File: src/rtl/set_bit_scanner16.sv
// Expands a captured mask word into a stream of set-bit indices, one per beat, plus any-set/popcount.
// Latency 1 cycle capture->first beat; stalls hold all outputs, in_ready only in IDLE (no overlap).
module set_bit_scanner16 #(
  parameter int WIDTH     = 16,
  parameter int IDX_W     = 4,
  parameter bit LSB_FIRST = 1'b1
) (
  input  logic             clk,
  input  logic             rst_n,
  input  logic             in_valid,
  output logic             in_ready,
  input  logic [WIDTH-1:0] in_data,
  output logic             out_valid,
  input  logic             out_ready,
  output logic [IDX_W-1:0] out_index,
  output logic             out_last,
  output logic             out_none,
  output logic             any_set,
  output logic [IDX_W:0]   pop_count
);

  typedef enum logic {
    IDLE = 1'b0,
    EMIT = 1'b1
  } state_t;

  state_t           state_q, state_d;
  logic [WIDTH-1:0] mask_q, mask_d;
  logic             none_q, none_d;
  logic             any_q, any_d;
  logic [IDX_W:0]   pop_q, pop_d;

  logic [WIDTH-1:0] sel;
  logic [WIDTH-1:0] rest;
  logic [IDX_W-1:0] idx;
  logic [IDX_W:0]   pop_in;
  logic             single;
  logic             emitting;

  // Priority pick of the next bit; the last hit in loop order wins.
  always_comb begin
    idx = '0;
    sel = '0;
    if (LSB_FIRST) begin
      for (int i = WIDTH - 1; i >= 0; i--) begin
        if (mask_q[i]) begin
          idx    = IDX_W'(i);
          sel    = '0;
          sel[i] = 1'b1;
        end
      end
    end else begin
      for (int i = 0; i < WIDTH; i++) begin
        if (mask_q[i]) begin
          idx    = IDX_W'(i);
          sel    = '0;
          sel[i] = 1'b1;
        end
      end
    end
  end

  assign rest   = mask_q & ~sel;
  assign single = (|mask_q) & ~(|rest);

  always_comb begin
    pop_in = '0;
    for (int i = 0; i < WIDTH; i++) begin
      pop_in = pop_in + (IDX_W + 1)'(in_data[i]);
    end
  end

  assign emitting  = (state_q == EMIT);
  assign in_ready  = (state_q == IDLE);
  assign out_valid = emitting;
  assign out_index = emitting ? idx : '0;
  assign out_none  = emitting & none_q;
  assign out_last  = emitting & (none_q | single);
  assign any_set   = any_q;
  assign pop_count = pop_q;

  always_comb begin
    state_d = state_q;
    mask_d  = mask_q;
    none_d  = none_q;
    any_d   = any_q;
    pop_d   = pop_q;
    case (state_q)
      IDLE: begin
        // in_data is only looked at on a handshake, so idle X never reaches state.
        if (in_valid) begin
          mask_d  = in_data;
          none_d  = ~(|in_data);
          any_d   = |in_data;
          pop_d   = pop_in;
          state_d = EMIT;
        end
      end
      EMIT: begin
        if (out_ready) begin
          mask_d = rest;
          if (out_last) state_d = IDLE;
        end
      end
      default: state_d = IDLE;
    endcase
  end

  always_ff @(posedge clk or negedge rst_n) begin
    if (!rst_n) begin
      state_q <= IDLE;
      mask_q  <= '0;
      none_q  <= 1'b0;
      any_q   <= 1'b0;
      pop_q   <= '0;
    end else begin
      state_q <= state_d;
      mask_q  <= mask_d;
      none_q  <= none_d;
      any_q   <= any_d;
      pop_q   <= pop_d;
    end
  end

endmodule

File: config.mk
export PLATFORM = asap7
export DESIGN_NAME = set_bit_scanner16
export DESIGN_NICKNAME = d
export VERILOG_FILES = /design/src/rtl/set_bit_scanner16.sv
export SDC_FILE = /design/constraint.sdc
export NUM_CORES = 1
export LEC_CHECK = 0
export BUFFER_PORTS_ARGS = -buffer_cell BUFx2_ASAP7_75t_R
export CORE_MARGIN = 1.5
export CORE_UTILIZATION = 50
export CORNER = BC
export DETAILED_ROUTE_END_ITERATION = 16
export PLACE_DENSITY = 0.76
export SLEW_MARGIN = 20
export SYNTH_ARGS = -nofsm -noshare
export SYNTH_HDL_FRONTEND = slang
export SYNTH_SLANG_ARGS = --single-unit
File: constraint.sdc
# times in ps, capacitances in fF
create_clock -name clk -period 380 [get_ports clk]
set_clock_uncertainty 15 [all_clocks]
set_input_delay 38 -clock clk [delete_from_list [all_inputs] [get_ports clk]]
set_output_delay 38 -clock clk [all_outputs]
set_load 2 [all_outputs]
==> qor.txt, run 1 <==
status - complete, no violations
Final period util - 97.64%
DRT Pass-1 Iters - 2
crit end category - flip-flop
Skew-Pair Late Insertion Delay - 37 ps
max_cap viols - 0
Mapped Avg Cell Area - 0.1234 sq um
critical path depth - 11
delay-heaviest family, CP - adder cells
worst endpoint required time - 389 ps
H-tree Lvls - 1
f_max - 2695 MHz
Syn. warnings - 1
Placer Congestion - 0.5595
Detail Route Antenna Nets - 0
final worst slack - 8.965 ps
Max stage delay on crit path - 61 ps
CTS buffer count - 3
PortBufs - 33
post-route cell area - 34.13 sq um
post-CTS sizing - 0
M3 WL - 312 um
hold crit path type - input pin to async pin
# IOs - 34
setup_tns - 0 ps
cell taking the most area after synthesis - DFFASRHQNx1
Crit Path Category - input pin to flip-flop
area delta synth->final - 19.25%
Reg2Reg Depth - 5
WP buf/inv - 2
Layout Cells excl Fill - 349
Worst-path clk slew - 31 ps
top cells by area, synth - DFFASRHQNx1, AO21x1, FAx1
wire per inst - 1.811 um
ANT cells - 0
pre-CTS WS - -29.08 ps
die area - 111.6 sq um
Worst VDD drop - 3.815 mV
post-route minimum period - 371.0 ps
CP dominant cell by count - FAx1
leakage - 18.23 nW
M2 WL - 225 um
Fin Hold WS - 1.371 ps
share of layout cells above drive strength 1 - 30.85%
Fin. Hold Viols - 0
Placed Area - 33.37 sq um
via/cell ratio - 6.630
Fillers - 314
first-pass GRT wire length - 1044 um
die width - 10.57 um
largest net degree at the start of global routing - 25
Synth top area share - 31.79%
DR WL M4 - 76 um
crit path max-delay cell type - FAx1
TritonCTS clock tree - done
CTS root buf - BUFx2
GRT Resource Usage Total - 7.202%
dpl hpwl - 514.8 um
Synth cell types - 32
pwr dens - 23090 nW/um^2
commonest non-fill, non-tap cells in the layout - INVx1, BUFx2, AO21x1
vias in the first global route - 2124
Critical Path AT - 380 ps
worst slew pin tran - 81.96 ps
final setup vio count - 0
Critical Path, Cell by Cell - BUFx2, FAx1, FAx1, XOR2x2, FAx1, INVx1, FAx1, FAx1, XOR2x2, XNOR2x2, OA21x2
number of cell rows - 27
worst rel slew slack - 74.39%
synthesized flop and latch total - 24
critical path fanouts, max - 3
placed cell count - 340
Synth Instances - 232
commonest non-fill, non-tap cell in the layout - INVx1
Starting Density - 52.31%
final net count - 326
DRC Markers - 0
Critical Path Start Type - input pin
RSZ-0062 raised after global routing - no
Pins Over Slew Limit - 0
Post-Route WL - 632 um
GRT overflow - 0
register area share after synthesis - 31.79%
die span in y - 10.57 um
Clock Sinks - 24
iteration-0 DRC count of the detailed router - 44
Core ar. - 54.72 sq um
CTS Buffer Depth - 2
post-synthesis instance area - 28.62 sq um
Via Count - 2314
-- registers in the layout, indices dropped and copies added (netlist names) --
signal and cells:
mask_q 16, pop_count 5, any_set 1, out_valid 1, none_q 1
-- worst reg2reg max path: cells and delay by family, from the launching register on --
| family | cells | stage delay, ps |
|---|---|---|
| buf+inv | 1 | 37 |
| compound gates | 2 | 42 |
| flops | 1 | 77 |
| simple gates | 2 | 76 |
-- area by class of cell --
class                           count  area, sq um  share of cell area (%)
Tap cell                           54        1.575                   4.613
Inverter                           45        1.968                   5.767
Tie cell                           24        1.050                   3.076
Timing Repair Buffer               49        3.732                   10.94
Clock buffer                        4       0.3937                   1.153
Sequential cell                    24        9.098                   26.66
Multi-Input combinational cell    149        16.32                   47.80
-- synthesized netlist by cell type --
| cell | count |
|---|---|
| OAI22x1 | 2 |
| MAJx2 | 5 |
| OA211x2 | 5 |
| NOR2x1 | 6 |
| FAx1 | 10 |
| OAI21x1 | 6 |
| AND4x2 | 3 |
| TIEHIx1 | 1 |
| BUFx3 | 1 |
| OR4x1 | 4 |
| BUFx4f | 2 |
| OR4x2 | 1 |
| AND3x1 | 13 |
| AND4x1 | 5 |
| NAND2x1 | 11 |
| XOR2x2 | 2 |
| OA21x2 | 7 |
| BUFx2 | 8 |
| AO21x1 | 30 |
| OR3x1 | 2 |
| OR2x2 | 2 |
| NAND3x1 | 1 |
| AO31x2 | 1 |
| DFFASRHQNx1 | 24 |
| BUFx6f | 2 |
| AND2x2 | 11 |
| XNOR2x2 | 1 |
| AO32x1 | 7 |
| OR5x1 | 3 |
| AOI21x1 | 9 |
| AO221x1 | 2 |
| INVx1 | 45 |
-- logic make-up (layout without fill, tap and decap cells) --
kind of cell / after synthesis / in the layout / share of synthesized area [%]
AO/OA/AOI/OAI: 69 / 69 / 25.52
XOR/XNOR: 3 / 3 / 1.681
adder cells (fa/ha/maj): 15 / 15 / 9.424
buffers and inverters: 58 / 98 / 11.05
flip-flops: 24 / 24 / 31.79
other: 1 / 24 / 0.1528
AND/OR/NAND/NOR: 62 / 62 / 20.38
-- repair_timing --
item / 4_1_cts / 5_1_grt
hold buffers: 3 / 2
setup endpoints to repair: 0 / 0
setup buffers: 0 / 0
hold endpoints to repair: 26 / 2
-- path summary, 6_finish.rpt --
check,startpoint,end,slack [ps]
worst max-delay path,in_data[3],pop_count[2],9
worst min-delay path,rst_n,out_valid,1
worst max register to register,out_valid,mask_q[13],119
worst min register to register,none_q,none_q,31
max in group asynchronous,rst_n,pop_count[2],326
min in group clk,in_data[3],mask_q[3],2
-- layer usage --
layer	vias to the layer above	part of all wire, %	track usage [%]
M1	869	-	-
M5	0	2.5	1.764
M7	-	0	0
M4	20	12	1.996
M2	1253	36	16.39
M3	172	49	14.67
M6	0	0	0
-- stage by stage --
| step | utilization, % | power [mW] |
|---|---|---|
| 2_1_floorplan | - | 0.6545 |
| 4_1_cts | 62.11 | 0.7889 |
| 3_3_place_gp | 60.99 | 0.7325 |
| 5_1_grt | 62.38 | 0.8191 |
| 6_report | 62.38 | 0.7881 |
| 3_5_place_dp | 60.99 | 0.7377 |
-- report_power, final --
part / internal [mW] / switching (mW)
registers: 0.127 / 0.0534
logic: 0.287 / 0.269
clock network: 0.0227 / 0.0292
total: 0.437 / 0.351
Power figures use the tool's default switching activity.
==> inputs of run 2 (changes only) <==
--- a/config.mk
+++ b/config.mk
@@ -5,12 +5,13 @@
 export SDC_FILE = /design/constraint.sdc
 export NUM_CORES = 1
 export LEC_CHECK = 0
+export ABC_AREA = 1
 export BUFFER_PORTS_ARGS = -buffer_cell BUFx2_ASAP7_75t_R
 export CORE_MARGIN = 1.5
-export CORE_UTILIZATION = 50
+export CORE_UTILIZATION = 38
 export CORNER = BC
 export DETAILED_ROUTE_END_ITERATION = 16
-export PLACE_DENSITY = 0.76
+export MAX_ROUTING_LAYER = M5
 export SLEW_MARGIN = 20
 export SYNTH_ARGS = -nofsm -noshare
 export SYNTH_HDL_FRONTEND = slang
==> run 2 against run 1 <==
Core utilization down 16 points. Setup slack improved by 14 ps. Clock-buffer cell count is 1 lower. Hold slack improved by 2.6 ps. First-iteration DRC count rose by 61%. Area after synthesis increased by 4.4%. Sequential share of layout area fell by 1.0 points. Highest routed layer unchanged.
==> qor.txt, run 2 <==
status - complete, no violations
Critical Path Start Type - input pin
largest net degree at the start of global routing - 25
TritonCTS clock tree - done
Max stage delay on crit path - 57 ps
synth cell count leaders - INVx1, AO21x1, DFFASRHQNx1
Critical Path AT - 367 ps
synthesized flop and latch total - 24
GRT Resource Usage Total - 7.915%
post-synthesis instance area - 29.89 sq um
worst slew pin tran - 87.92 ps
power share of the clock group - 5.3%
Placer Congestion - 0.5863
final setup vio count - 0
Mapped Avg Cell Area - 0.1240 sq um
max reg flops - 16
iteration-0 DRC count of the detailed router - 71
post-route minimum period - 357.4 ps
crit path max-delay cell type - FAx1
Pins Over Slew Limit - 0
register area - 9.098 sq um
Worst VDD drop - 4.312 mV
die width - 11.87 um
Core ar. - 76.52 sq um
Placed Area - 34.92 sq um
ANT cells - 0
commonest non-fill, non-tap cell in the layout - INVx1
DRC Markers - 0
share of total power in sequential cells - 26.1%
Fillers - 443
critical path fanouts, max - 3
first-pass GRT wire length - 1091 um
Post-Route WL - 655 um
Net Sw Frac - 51.03%
die span in y - 11.87 um
hold crit path type - input pin to async pin
Synth top area share - 30.44%
Worst-path clk slew - 31 ps
RSZ-0062 raised after global routing - no
M3 WL - 307 um
commonest non-fill, non-tap cells in the layout - INVx1, BUFx2, AO21x1
top cells by area, synth - DFFASRHQNx1, AO21x1, OAI21x1
sw power - 0.4252 mW
H-tree Lvls - 1
PortBufs - 33
area delta synth->final - 18.78%
Syn. warnings - 1
Critical Path, Cell by Cell - BUFx2, FAx1, FAx1, INVx1, FAx1, INVx1, FAx1, AND2x2, FAx1, NOR2x1, OAI21x1, OA21x2
dpl hpwl - 536 um
share of layout cells above drive strength 1 - 23.43%
GRT overflow - 0
post-route cell area - 35.50 sq um
Synth cell types - 32
DRT Pass-1 Iters - 3
total power - 0.8331 mW
Clock Sinks - 24
max_cap viols - 0
number of cell rows - 32
count leader, synth - INVx1
Crit Path Category - input pin to flip-flop
CP dominant cell by count - FAx1
crit end category - flip-flop
CTS Buffer Depth - 2
Reg with most FFs - mask_q
CTS buffer count - 3
Starting Density - 39.06%
combinational group share of total power - 68.6%
Detail Route Antenna Nets - 0
delay-heaviest family, CP - adder cells
M2 WL - 273 um
CTS root buf - BUFx2
Post-synth ARST share - 100.0%
via/cell ratio - 6.243
register area share after synthesis - 30.44%
Fin. Hold Viols - 0
worst rel slew slack - 72.53%
area of the multi-input gates - 17.64 sq um
final core utilization - 46.40%
Final period util - 94.04%
Post-synth top flop - DFFASRHQNx1
final net count - 334
Skew-Pair Late Insertion Delay - 38 ps
worst endpoint required time - 389 ps
DR WL M4 - 54 um
f_max - 2798 MHz
Synth Instances - 241
placed cell count - 359
cell taking the most area after synthesis - DFFASRHQNx1
# IOs - 34
die area - 140.8 sq um
Layout Cells excl Fill - 367
wire per inst - 1.785 um
leakage - 16.68 nW
Via Count - 2291
vias in the first global route - 2263
Fin Hold WS - 3.951 ps
WP buf/inv - 3
pwr dens - 23470 nW/um^2
Int Pwr - 0.4079 mW
==> run 2: changes by cell type in the layout (fill, tap and decap cells not counted), moves of 5 or more <==
cell	delta
AND2x2	-6
AND3x1	-11
BUFx3	-5
INVx1	+7
NAND2x1	+6
NOR2x1	+10
OAI21x1	+15
==> run 2: per-layer routing <==
metal / GRT usage, % / up-vias / share of wire [%]
M2: 14.49 / 1290 / 42
M1: - / 871 / -
M6: - / 0 / 0
M4: 1.707 / 16 / 8.2
M7: - / - / 0
M3: 11.65 / 114 / 47
M5: 1.759 / 0 / 3.1
==> run 2: path summary, 6_finish.rpt <==
check	slack, ps	depth (start not counted)	from	to
min reg2reg	23	1	any_set	any_set
min in group clk	6	4	in_valid	out_valid
max in group asynchronous	327	2	rst_n	pop_count[3]
min	4	2	rst_n	mask_q[10]
max	23	12	in_data[1]	pop_count[2]
max reg2reg	107	5	out_valid	mask_q[1]
==> run 2: power groups by stage <==
stage	sequential (mW)	clock [mW]	combinational, mW
after floorplan	0.206	0	0.501
after global placement	0.221	0	0.568
after detailed placement	0.221	0	0.571
after CTS	0.218	0.0450	0.575
after global routing	0.222	0.0473	0.604
final	0.218	0.0442	0.571
==> run 2: cell families (layout without fill, tap and decap cells) <==
kind of cell,after synthesis,in the layout,share of synthesized area (%)
AO/OA/AOI/OAI,79,79,28.10
AND/OR/NAND/NOR,63,63,22.59
buffers and inverters,61,100,10.39
flip-flops,24,24,30.44
adder cells (fa/ha/maj),11,11,7.268
XOR/XNOR,2,2,1.073
other,1,24,0.1463
==> run 2: repair_timing <==
action / CTS / global route
hold buffers: 4 / 0
setup buffers: 0 / 0
resized for setup: 0 / 0
endpoints found under the hold margin: 25 / 0
==> run 2: layout make-up <==
type                       count  area share (%)
clock buffer                   3          0.6160
clock inverter                 1          0.2053
inverter                      53           6.571
multi-input combinational    155           49.69
sequential                    24           25.63
tap                           64           5.257
tie                           24           2.957
timing repair buffer          43           9.076
==> run 2: worst reg2reg max path: cells and delay by family (launching register included) <==
| kind | cells | stage delay [ps] |
|---|---|---|
| AO/OA/AOI/OAI | 2 | 37 |
| AND/OR/NAND/NOR | 2 | 94 |
| buffers and inverters | 1 | 35 |
| flip-flops | 1 | 83 |
==> run 2: metrics by stage <==
| step | worst slack, ps | setup TNS (ps) |
|---|---|---|
| 4_1_cts | 21.97 | 0 |
| 2_1_floorplan | 16.88 | 0 |
| 6_report | 22.63 | 0 |
| 3_5_place_dp | -17.21 | -48.23 |
| 3_3_place_gp | -8.398 | -18.16 |
| 5_1_grt | 7.673 | 0 |
